<file path="src/rtl/counter_4digit.sv">
// rtl/counter_4digit.sv - pausable up/down 0..MAX counter with prescaled tick, preload and start/stop toggle
module counter_4digit #(
    parameter int CLK_FREQ = 50_000_000,
    parameter int TICK_HZ  = 1,
    parameter int N        = 10,
    parameter int MAX      = 999
) (
    input  logic         clk,
    input  logic         rst,
    input  logic         btn_ss,
    input  logic         up,
    input  logic         load,
    input  logic [N-1:0] load_val,
    output logic [N-1:0] count,
    output logic         running,
    output logic         tick,
    output logic         wrap
);

    localparam int DIV = CLK_FREQ / TICK_HZ;
    localparam int PW  = (DIV > 1) ? $clog2(DIV) : 1;
    localparam logic [N-1:0]  MAX_N   = N'(MAX);
    localparam logic [PW-1:0] PS_LAST = PW'(DIV - 1);

    typedef enum logic {
        IDLE = 1'b0,
        RUN  = 1'b1
    } state_t;

    state_t        state_q;
    state_t        state_d;
    logic          btn_ss_q;
    logic          btn_edge;
    logic          step;
    logic [PW-1:0] presc_q;
    logic [PW-1:0] presc_d;
    logic [N-1:0]  count_d;
    logic          tick_d;
    logic          wrap_d;

    assign btn_edge = btn_ss & ~btn_ss_q;
    assign step     = (state_q == RUN) && (presc_q == PS_LAST);
    assign running  = (state_q == RUN);

    always_comb begin
        state_d = state_q;
        presc_d = presc_q;
        count_d = count;
        tick_d  = 1'b0;
        wrap_d  = 1'b0;

        if (btn_edge) begin
            state_d = (state_q == IDLE) ? RUN : IDLE;
        end

        if (state_q == RUN) begin
            presc_d = step ? '0 : presc_q + 1'b1;
        end

        // Load overrides any step in the same cycle; the run state still toggles.
        if (load) begin
            count_d = (load_val > MAX_N) ? MAX_N : load_val;
            presc_d = '0;
        end else if (step) begin
            tick_d = 1'b1;
            if (up) begin
                if (count == MAX_N) begin
                    count_d = '0;
                    wrap_d  = 1'b1;
                end else begin
                    count_d = count + 1'b1;
                end
            end else begin
                if (count == '0) begin
                    count_d = MAX_N;
                    wrap_d  = 1'b1;
                end else begin
                    count_d = count - 1'b1;
                end
            end
        end
    end

    always_ff @(posedge clk) begin
        if (rst) begin
            state_q  <= IDLE;
            btn_ss_q <= 1'b0;
            presc_q  <= '0;
            count    <= '0;
            tick     <= 1'b0;
            wrap     <= 1'b0;
        end else begin
            state_q  <= state_d;
            btn_ss_q <= btn_ss;
            presc_q  <= presc_d;
            count    <= count_d;
            tick     <= tick_d;
            wrap     <= wrap_d;
        end
    end

endmodule

</file>
<file path="config.mk">
export PLATFORM = ihp-sg13g2
export DESIGN_NAME = counter_4digit
export DESIGN_NICKNAME = d
export VERILOG_FILES = /design/src/rtl/counter_4digit.sv
export SDC_FILE = /design/constraint.sdc
export NUM_CORES = 1
export LEC_CHECK = 0
export ABC_CLOCK_PERIOD_IN_PS = 1600
export CAP_MARGIN = 20
export CORE_UTILIZATION = 44
export CTS_BUF_LIST = sg13g2_buf_4 sg13g2_buf_8
export CTS_CLUSTER_SIZE = 8
export DETAILED_ROUTE_END_ITERATION = 16
export DONT_BUFFER_PORTS = 1
export PLACE_DENSITY = 0.63
export SLEW_MARGIN = 20
export SYNTH_ARGS = -nofsm -noshare
export SYNTH_HDL_FRONTEND = slang
export SYNTH_SLANG_ARGS = --single-unit
</file>
<file path="constraint.sdc">
create_clock -name clk -period 1.6 [get_ports clk]
set_clock_uncertainty 0.1 [all_clocks]
set_input_delay 0.08 -clock clk [delete_from_list [all_inputs] [get_ports clk]]
set_output_delay 0.08 -clock clk [all_outputs]
set_load 0.01 [all_outputs]
</file>
==> results by group, run 1 <==
Run status
  • Result of the run: complete, no violations

STA
  • Setup repair after global routing missed its margin: true
  • Final Hold Fails: 0
  • Number of pins with negative max-slew slack in the final report: 0
  • Setup violations, final: 0
  • Tcrit/Tclk final: 91.3%
  • Max-fanout violation count: 0
  • Maximum clock frequency: 0.685 GHz
  • Max-slew headroom at the worst pin: roughly 86%
  • Shortest clock period the worst path allows after layout: 1.46 ns
  • Tightest Pin Transition: 0.342 ns

Finish
  • Final Non-Filler Cells: 365
  • Number of fill cells: between 500 and 600
  • Ratio of cells with drive above 1 in the final layout: 4.11%
  • Final Net Count: 382
  • Cell area after layout: 5110 sq um
  • Area occupied by multi-input gates: about 2300 sq um
  • Area taken by flip-flops and latches: slightly below 2000 sq um
  • Area growth, synth to finish: 17.2%
  • Antenna fix cells: 0

Critical path
  • CP Data Required Time: 1.61 ns
  • Top delay family on crit path: simple AND/OR/NAND/NOR gates
  • FF-to-FF End: count[7]
  • Startpoint type of the worst setup path: flip-flop
  • Cell depth of the worst flop-to-flop path: 6
  • Sum of buffers and inverters on the critical path: 0
  • Largest fanout of any net on the critical path: 8
  • Worst Setup Path Type: reg -> reg
  • Signal arrival time at the worst endpoint: around 1.5 ns
  • Crit Reg-Reg Startpoint: presc_q[20]
  • Critical path depth in cells: 6
  • Longest individual stage delay on the worst path: between 0.2 and 0.25 ns
  • Ordered cell list for the critical path: nand4_1 > nor4_2 > and4_1 > nand2_2 > nor4_1 > o21ai_1
  • Endpoint kind of the worst setup timing path: flip-flop
  • Slowest library cell on the worst path: sg13g2_nor4_1
  • Slack of the worst reg-to-reg path: between 0.1 and 0.15 ns

Die
  • Width of the chip: about 130 microns
  • Initial standard-cell utilization of the core: approximately 47%
  • Die footprint: 18100 sq um
  • Standard-cell row count: 25
  • Tapcells inserted: 0
  • Die boundary height: 135 microns
  • IO Count: 28
  • Floorplan core area: just over 9000 sq um

Synthesis
  • Top area cells in the synthesized netlist: sg13g2_dfrbpq_1 45%, sg13g2_o21ai_1 5.8%, sg13g2_nor2_1 5.5%, sg13g2_xor2_1 5.3%, sg13g2_nand2_1 4.3%
  • Ys Warns: 1
  • Most instantiated cells after synthesis: 40 x sg13g2_dfrbpq_1, 33 x sg13g2_nor2_1, 28 x sg13g2_o21ai_1
  • Post-synth top area share: between 40 and 50%
  • Synthesized cell area: ~4400 sq um
  • Dominant cell type by area after synthesis: sg13g2_dfrbpq_1
  • Library cell with the highest instance count after synthesis: sg13g2_dfrbpq_1
  • Prevailing post-synth register cell: sg13g2_dfrbpq_1
  • Proportion of synthesized chip area in sequential cells: 44.9%
  • Number of distinct library cells after synthesis: 29
  • Flop and latch count out of synthesis: 40
  • Mean Syn Cell Area: 15.0 sq um
  • Post-Syn Instances: 291

Power and ir drop
  • Power density over cell area: 384 nW/um^2
  • Internal Pwr Total: 1.64 mW
  • Share of total power in the clock network: 21.7%
  • Largest vdd supply drop: 3710 uV
  • Net switching component of the power: 324 uW
  • Static Leak: roughly 280 nW
  • Relative contribution of sequential cells to total power: 70.7%
  • Share of total power in combinational logic: between 7 and 8%
  • Fraction of power spent switching nets: between 10% and 20%

Clock tree
  • Clock transition at path regs: 0.04 ns
  • Clock tree from TritonCTS: built
  • Count of H-tree levels built during CTS: 3
  • CTS root buf: sg13g2_buf_4
  • Cts bufs inserted: 9
  • Max clock buf depth: 2
  • Clock Sink Count: 40
  • Clock Latency Late Sink: 0.23 ns

Routing
  • Total number of vias: 2151
  • Number of DRC violations after detailed routing: 0
  • Wire length after detailed routing: 7960 microns
  • Antenna violation net count after detailed routing: 0
  • Total iterations of the first detailed-routing run: 4
  • Avg WL per Cell: ~22 microns
  • Drt first-iter violations: between 150 and 200
  • Avg Vias per Cell: 5.89

Global routing
  • Antenna violations before repair: 0
  • Global-route wire length before repair: approximately 13000 microns
  • Global-route usage over all layers: 6.39%
  • Largest net degree at the start of global routing: 16
  • Via count of the first global-routing pass: between 2k and 2.5k
  • Residual overflow from global routing: 0

Placement
  • Port-buffer cells: 0
  • Detailed placer's ending HPWL: 6120 microns
  • Placement-stage cell area: around 4700 sq um
  • Last weighted congestion value of the routability-driven placer: 0.452
  • Placed Cells incl. Taps: 340

Worst hold path
  • Hold/Removal Path Class: in -> reg
  • Hold Crit Depth: 4
  • Startpoint of the lowest-slack hold path: load_val[2]
  • Worst hold endpoint: count[2]

Job
  • Number of maximum-capacitance constraint violations: 0
## kinds of logic (layout without fill, tap and decap cells)
logic type	after synthesis	after routing	synth area share [%]
other	1	40	0.166
XOR/XNOR	26	26	8.65
AO/OA/AOI/OAI	48	48	10.2
AND/OR/NAND/NOR	152	152	32.4
flip-flops	40	40	44.9
buffers and inverters	24	59	3.62
## metal layers
| layer | wire, microns | track usage [%] |
|---|---|---|
| Metal5 | 7 | 0 |
| Metal4 | 119 | 0 |
| Metal3 | 3420 | 9.82 |
| Metal2 | 4410 | 16.5 |
## layout make-up
type                    count  share of cell area, %
tie cells                  40                   5.68
repair buffers             37                   8.02
inverters                  13                   1.38
flip-flops and latches     40                   38.3
clock buffers               9                   2.56
multi-input cells         226                   44.0
## state kept, by name, indices dropped and copies added, names as in the netlist
| name | count |
|---|---|
| running | 1 |
| count | 10 |
| btn_ss_q | 1 |
| wrap | 1 |
| presc_q | 26 |
| tick | 1 |
## metrics by stage
stage / hold WS (ns) / utilization [%] / power [mW] / setup TNS, ns / setup slack (ns)
after CTS: 0.0142 / 54.3 / 1.97 / 0 / 0.00541
after floorplan: 0.0327 / - / 1.50 / 0 / 0.187
after global routing: 0.0177 / 54.7 / 2.04 / -0.00642 / -0.00642
final: 0.0194 / 54.7 / 1.97 / 0 / 0.140
after global placement: 0.0392 / 50.4 / 1.53 / 0 / 0.0573
after detailed placement: 0.0388 / 50.4 / 1.53 / 0 / 0.0170
## worst min-delay path, stage by stage
cell,delay (ns)
sg13g2_o21ai_1,0.05
sg13g2_inv_1,0.04
sg13g2_o21ai_1,0.05
sg13g2_a21oi_1,0.07
## power groups by stage
stage          Sequential [mW]  Combinational (mW)  Clock [mW]
6_report                  1.39               0.149       0.426
5_1_grt                   1.39               0.167       0.477
4_1_cts                   1.39               0.148       0.437
3_5_place_dp              1.41               0.123           0
3_3_place_gp              1.41               0.122           0
2_1_floorplan             1.41              0.0929           0
## how the worst max path moves through the flow
stage	start	to	slack (ns)
final	presc_q[20]	count[7]	0.14
after global routing	presc_q[21]	presc_q[17]	-0.006
after CTS	presc_q[21]	presc_q[17]	0.005
after detailed placement	presc_q[21]	presc_q[17]	0.02
after global placement	presc_q[20]	count[7]	0.06
after floorplan	presc_q[13]	presc_q[23]	0.19
## layout by cell type, fill, tap and decap left out, types with 5 or more instances in the layout
cell | synthesis | final
sg13g2_nand2b_1 | 5 | 5
sg13g2_inv_1 | 13 | 13
sg13g2_tiehi | 1 | 40
sg13g2_buf_4 | 1 | 11
sg13g2_xor2_1 | 16 | 16
sg13g2_dfrbpq_1 | 40 | 40
sg13g2_nand3_1 | 17 | 17
sg13g2_nor3_1 | 7 | 7
sg13g2_nand4_1 | 12 | 12
sg13g2_a21oi_1 | 17 | 17
sg13g2_or2_1 | 6 | 6
sg13g2_nor2_1 | 33 | 33
sg13g2_and2_1 | 10 | 10
sg13g2_o21ai_1 | 28 | 28
sg13g2_xnor2_1 | 10 | 10
sg13g2_or3_1 | 6 | 6
sg13g2_nor4_1 | 7 | 6
sg13g2_nand2_1 | 26 | 25
sg13g2_buf_1 | 10 | 21
sg13g2_dlygate4sd3_1 | 0 | 14
sg13g2_nand3b_1 | 6 | 6
## timing repair
item                                    4_1_cts  5_1_grt
endpoints found under the hold margin        12        0
hold buffers                                 14        0
gates resized for setup                       0        2
endpoints found under the setup margin        0       24
setup buffers                                 0        2
Note: power is estimated with default switching activity, not from simulation.
==> run 2, diff against run 1 <==
--- a/config.mk
+++ b/config.mk
@@ -13,6 +13,7 @@
 export DETAILED_ROUTE_END_ITERATION = 16
 export DONT_BUFFER_PORTS = 1
 export PLACE_DENSITY = 0.63
+export SETUP_SLACK_MARGIN = 0.3
 export SLEW_MARGIN = 20
 export SYNTH_ARGS = -nofsm -noshare
 export SYNTH_HDL_FRONTEND = slang
==> results by group, run 2 (same netlist as run 1, synthesis figures left out) <==
Global routing
  • Largest net degree at the start of global routing: 16 (unchanged)
  • Residual overflow from global routing: 0 (unchanged)
  • Global-route usage over all layers: 6.73% (+0.34 points)
  • Antenna violations before repair: 0 (unchanged)
  • Global-route wire length before repair: 13500 microns (+5.7%)
  • Via count of the first global-routing pass: 2185 (+1.3%)

Die
  • Die footprint: 18100 sq um (unchanged)
  • Die boundary height: 135 microns (unchanged)
  • IO Count: 28 (unchanged)
  • Initial standard-cell utilization of the core: 46.7% (unchanged)
  • Tapcells inserted: 0 (unchanged)
  • Standard-cell row count: 25 (unchanged)
  • Width of the chip: 135 microns (unchanged)
  • Floorplan core area: 9340 sq um (unchanged)

Finish
  • Final Net Count: 405 (+6.0%)
  • Largest register by flop count: presc_q
  • Number of flip-flops under the largest register name: 26 (unchanged)
  • Most frequent standard cell in the layout excluding fill and tap cells: sg13g2_tiehi
  • Top flop regs: presc_q x26, count x10
  • Area growth, synth to finish: 26.1%
  • Final Non-Filler Cells: 388 (+6.3%)
  • Ratio of cells with drive above 1 in the final layout: 14.9% (+11 points)
  • Cell area after layout: 5500 sq um (+7.6%)
  • Leading cell types in the layout, fill and taps excluded: 40 x sg13g2_tiehi, 34 x sg13g2_buf_1, 32 x sg13g2_dfrbpq_1
  • Antenna fix cells: 0 (unchanged)

Clock tree
  • Count of H-tree levels built during CTS: 3 (unchanged)
  • Clock tree from TritonCTS: built
  • Clock transition at path regs: 0.04 ns (about the same)
  • Cts bufs inserted: 9 (unchanged)
  • Max clock buf depth: 2 (unchanged)
  • Clock Sink Count: 40 (unchanged)
  • CTS root buf: sg13g2_buf_4
  • Clock Latency Late Sink: 0.23 ns (about the same)

Routing
  • Number of DRC violations after detailed routing: 0 (unchanged)
  • Metal2 Routed Length: 4580 microns (+4.0%)
  • Total iterations of the first detailed-routing run: 4 (unchanged)
  • Total length of routed Metal4 wires: 483 microns (+310%)
  • Wire length after detailed routing: 8600 microns (+8.1%)
  • Total number of vias: 2286 (+6.3%)
  • Avg Vias per Cell: 5.89 (about the same)
  • Avg WL per Cell: 22.2 microns (+1.7%)
  • Drt first-iter violations: 138 (-15%)
  • Routed Metal3 length: 3540 microns (+3.4%)
  • Antenna violation net count after detailed routing: 0 (unchanged)

STA
  • Setup repair after global routing missed its margin: true
  • Tightest Pin Transition: 0.332 ns (-0.00966 ns)
  • Shortest clock period the worst path allows after layout: 1.48 ns (+0.0156 ns)
  • Setup violations, final: 0 (unchanged)
  • Max-slew headroom at the worst pin: 86.8% (+0.39 points)
  • Number of pins with negative max-slew slack in the final report: 0 (unchanged)
  • Maximum clock frequency: 0.678 GHz (-1.1%)
  • Max-fanout violation count: 0 (unchanged)
  • Tcrit/Tclk final: 92.2% (+0.98 points)
  • Final Hold Fails: 0 (unchanged)
  • Post-Route Setup TNS: 0 ns (unchanged)
  • Min setup slack post-route: 0.124 ns (-0.0156 ns)

Placement
  • Detailed placer's ending HPWL: 6060 microns (-1.0%)
  • Worst slack after detailed placement: 0.109 ns (+0.0919 ns)
  • Placement-stage cell area: 4710 sq um (about the same)
  • Port-buffer cells: 0 (unchanged)
  • Last weighted congestion value of the routability-driven placer: 0.436 (-3.7%)
  • Placed Cells incl. Taps: 337 (-0.88%)

Job
  • Number of maximum-capacitance constraint violations: 0 (unchanged)

Power and ir drop
  • Largest vdd supply drop: 3020 uV (-18%)
  • Static Leak: 268 nW (-5.0%)
  • Pwr Total: 1.97 mW (+0.32%)
  • Power density over cell area: 359 nW/um^2 (-6.7%)

Critical path
  • Signal arrival time at the worst endpoint: 1.49 ns (+0.02 ns)
  • Crit Reg-Reg Startpoint: presc_q[22]
  • Startpoint type of the worst setup path: flip-flop
  • Endpoint kind of the worst setup timing path: flip-flop
  • CP Data Required Time: 1.61 ns (about the same)
  • Startpoint of the worst setup timing path: presc_q[22]
  • Largest fanout of any net on the critical path: 8 (unchanged)
  • Worst Setup Path Type: reg -> reg

Worst hold path
  • Hold/Removal Path Class: in -> reg
  • Startpoint of the lowest-slack hold path: load

Run status
  • Result of the run: complete, no violations
run 2: cell types whose count changed in the layout (fill, tap and decap cells not counted), sizes merged:
cell  change
buf      +23
run 2: layout make-up:
| cell class | count | area (sq um) |
|---|---|---|
| tie | 40 | 290 |
| multi-input combinational | 226 | 2370 |
| sequential | 40 | 1970 |
| timing repair buffer | 60 | 662 |
| clock buffer | 9 | 131 |
| fill | 491 | 3840 |
| inverter | 13 | 72.6 |
run 2: worst max-delay path, stage by stage (launching register included):
cell             delay (ns)
sg13g2_dfrbpq_2        0.19
sg13g2_nand4_1         0.18
sg13g2_nor4_2          0.17
sg13g2_nand4_1         0.22
sg13g2_buf_2           0.14
sg13g2_nor4_2          0.09
sg13g2_nand2b_2        0.14
sg13g2_buf_8           0.10
sg13g2_a21oi_2         0.03
run 2: where the power goes:
part	switching [mW]	internal, mW	total, mW
Combinational	0.0899	0.0659	0.156
Clock	0.217	0.206	0.423
Sequential	0.0180	1.37	1.39
Total	0.325	1.65	1.97
run 2: what timing repair did:
action | CTS | global route
setup buffers | 19 | 9
resized for setup | 25 | 18
pin swaps | 21 | 12
hold buffers | 13 | 1
setup endpoints to repair | 26 | 33
endpoints found under the hold margin | 12 | 2
run 2: metrics by stage:
step	util, %	hold slack [ns]
floorplan	-	0.0327
global placement	50.4	0.0374
detailed placement	50.4	0.0400
CTS	56.9	0.00480
global route	58.9	0.00442
finish	58.9	0.00825
run 2: worst paths after layout:
kind	to	depth (start not counted)	slack (ns)
worst min-delay path	presc_q[15]	4	0.008
worst max-delay path	presc_q[22]	8	0.12
worst max register to register	presc_q[22]	8	0.12
worst min register to register	presc_q[15]	2	0.22
run 2: routing by layer:
metal / GRT usage (%) / up-vias / part of all wire, %
Metal1: - / 1195 / -
Metal2: 17.7 / 1019 / 53
Metal3: 10.1 / 72 / 41
Metal4: 0 / 0 / 5.6
Metal5: 0 / - / 0
==> run 3, diff against run 2 <==
==> constraint.sdc (replaced) <==
create_clock -name clk -period 1.6 [get_ports clk]
set_clock_uncertainty 0.1 [all_clocks]
set_input_delay 0 -clock clk [delete_from_list [all_inputs] [get_ports clk]]
set_output_delay 0 -clock clk [all_outputs]
set_load 0.01 [all_outputs]
==> results by group, run 3 (same netlist as run 1, synthesis figures left out) <==
Run status
  • Result of the run: complete, no violations

Clock tree
  • Cts bufs inserted: 9 (unchanged)
  • Clock Latency Late Sink: 0.23 ns (about the same)
  • Max clock buf depth: 2 (unchanged)
  • Clock tree from TritonCTS: built
  • Clock transition at path regs: 0.04 ns (about the same)
  • Clock Sink Count: 40 (unchanged)
  • CTS root buf: sg13g2_buf_4
  • Count of H-tree levels built during CTS: 3 (unchanged)

Die
  • IO Count: 28 (unchanged)
  • Standard-cell row count: 25 (unchanged)
  • Initial standard-cell utilization of the core: 46.7% (unchanged)
  • Width of the chip: 135 microns (unchanged)
  • Die footprint: 18100 sq um (unchanged)
  • Tapcells inserted: 0 (unchanged)
  • Floorplan core area: 9340 sq um (unchanged)
  • Die boundary height: 135 microns (unchanged)

Global routing
  • Residual overflow from global routing: 0 (unchanged)
  • Antenna violations before repair: 0 (unchanged)
  • Global-route wire length before repair: 13400 microns (-0.80%)
  • Largest net degree at the start of global routing: 12 (-4)
  • Global-route usage over all layers: 6.69% (-0.040 points)
  • Via count of the first global-routing pass: 2191 (+0.27%)

Power and ir drop
  • Share of total power in combinational logic: 8.6% (+0.7 points)
  • Net switching component of the power: 331 uW (+1.8%)
  • Static Leak: 254 nW (-5.3%)
  • Power density over cell area: 348 nW/um^2 (-3.0%)
  • Internal Pwr Total: 1.66 mW (+0.82%)
  • Share of total power in the clock network: 21.5% (about the same)
  • Relative contribution of sequential cells to total power: 69.9% (-0.7 points)
  • Largest vdd supply drop: 3050 uV (+0.83%)
  • Fraction of power spent switching nets: 16.6% (+0.14 points)

Routing
  • Drt first-iter violations: 143 (+3.6%)
  • Total number of vias: 2294 (+0.35%)
  • Antenna violation net count after detailed routing: 0 (unchanged)
  • Avg Vias per Cell: 5.71 (-3.1%)
  • Number of DRC violations after detailed routing: 0 (unchanged)
  • Total iterations of the first detailed-routing run: 4 (unchanged)
  • Avg WL per Cell: 21.9 microns (-1.4%)
  • Wire length after detailed routing: 8790 microns (+2.2%)

Critical path
  • Endpoint kind of the worst setup timing path: flip-flop
  • Largest fanout of any net on the critical path: 5 (-3)
  • Signal arrival time at the worst endpoint: 1.47 ns (-0.02 ns)
  • Startpoint type of the worst setup path: flip-flop
  • Worst Setup Path Type: reg -> reg
  • CP Data Required Time: 1.61 ns (about the same)

Placement
  • Detailed placer's ending HPWL: 5880 microns (-2.9%)
  • Placed Cells incl. Taps: 337 (unchanged)
  • Last weighted congestion value of the routability-driven placer: 0.436 (unchanged)
  • Port-buffer cells: 0 (unchanged)

STA
  • Tcrit/Tclk final: 91.2% (-1.1 points)
  • Final Hold Fails: 0 (unchanged)
  • Tightest Pin Transition: 0.329 ns (-0.00293 ns)
  • Setup repair after global routing missed its margin: true
  • Max-fanout violation count: 0 (unchanged)
  • Post-Route Setup TNS: 0 ns (unchanged)
  • Number of pins with negative max-slew slack in the final report: 0 (unchanged)
  • Maximum clock frequency: 0.685 GHz (+1.2%)
  • Max-slew headroom at the worst pin: 86.9% (+0.12 points)
  • Shortest clock period the worst path allows after layout: 1.46 ns (-0.0169 ns)
  • Setup violations, final: 0 (unchanged)

Finish
  • Most frequent standard cell in the layout excluding fill and tap cells: sg13g2_tiehi
  • Largest register by flop count: presc_q
  • Area growth, synth to finish: 31.3%
  • Leading cell types in the layout, fill and taps excluded: 40 x sg13g2_tiehi, 35 x sg13g2_buf_1, 32 x sg13g2_dfrbpq_1
  • Final Net Count: 419 (+3.5%)
  • Top flop regs: presc_q x26, count x10
  • Antenna fix cells: 0 (unchanged)
  • Final Non-Filler Cells: 402 (+3.6%)
  • Number of flip-flops under the largest register name: 26 (unchanged)
  • Number of fill cells: 503 (+2.4%)
  • Ratio of cells with drive above 1 in the final layout: 15.2% (+0.23 points)

Worst hold path
  • Hold/Removal Path Class: in -> reg

Job
  • Number of maximum-capacitance constraint violations: 0 (unchanged)
[run 3: cell count changes in the layout (fill, tap and decap cells not counted), sizes merged]
| cell | before | now |
|---|---|---|
| dlygate4sd3 | 14 | 24 |
| buf | 55 | 59 |
[run 3: area by class of cell]
cell class,count,area [sq um],area share (%)
timing repair buffer,74,900,15.7
tie,40,290,5.07
clock buffer,9,131,2.28
sequential,40,1970,34.5
inverter,13,72.6,1.27
multi-input combinational,226,2360,41.2
[run 3: stage by stage]
step	worst slack [ns]	power [mW]	cell area, sq um	utilization [%]	hold slack [ns]
floorplan	0.214	1.50	4660	-	-0.0473
global placement	0.113	1.53	4710	50.4	-0.0436
detailed placement	0.116	1.53	4710	50.4	-0.0440
CTS	0.159	1.99	5370	57.5	-0.293
global route	0.0462	2.07	5730	61.3	0.00493
finish	0.141	1.99	5730	61.3	0.00673
[run 3: per-layer routing]
| metal | vias to the layer above | wire length, microns | track usage [%] |
|---|---|---|---|
| Metal3 | 47 | 3640 | 10.3 |
| Metal1 | 1223 | - | - |
| Metal4 | 0 | 250 | 0 |
| Metal5 | - | 0 | 0 |
| Metal2 | 1024 | 4900 | 17.3 |
[run 3: final timing paths]
path	cells past startpoint	slack, ns	endpoint	from
max reg2reg	7	0.14	presc_q[21]	presc_q[7]
min	3	0.007	count[3]	load
min reg2reg	2	0.21	presc_q[15]	presc_q[15]
max	7	0.14	presc_q[21]	presc_q[7]
[run 3: timing repair]
| action | in CTS | in global routing |
|---|---|---|
| hold buffers | 17 | 7 |
| endpoints found under the setup margin | 22 | 30 |
| pin swaps | 23 | 16 |
| resized for setup | 25 | 23 |
| setup buffers | 19 | 12 |
| endpoints found under the hold margin | 29 | 5 |
| cloned | 0 | 0 |
[run 3: power groups by stage]
| stage | Clock [mW] | Combinational [mW] | Sequential (mW) |
|---|---|---|---|
| after detailed placement | 0 | 0.119 | 1.41 |
| after global routing | 0.488 | 0.189 | 1.39 |
| final | 0.427 | 0.171 | 1.39 |
| after floorplan | 0 | 0.0929 | 1.41 |
| after global placement | 0 | 0.120 | 1.41 |
| after CTS | 0.443 | 0.151 | 1.39 |
[run 3: critical path, stage by stage (launching register included)]
cell and delay (ns):
sg13g2_dfrbpq_1 0.23, sg13g2_and2_2 0.16, sg13g2_nand4_1 0.17, sg13g2_nor3_2 0.18
sg13g2_buf_2 0.13, sg13g2_nand4_1 0.16, sg13g2_xor2_1 0.15, sg13g2_nor2_2 0.07
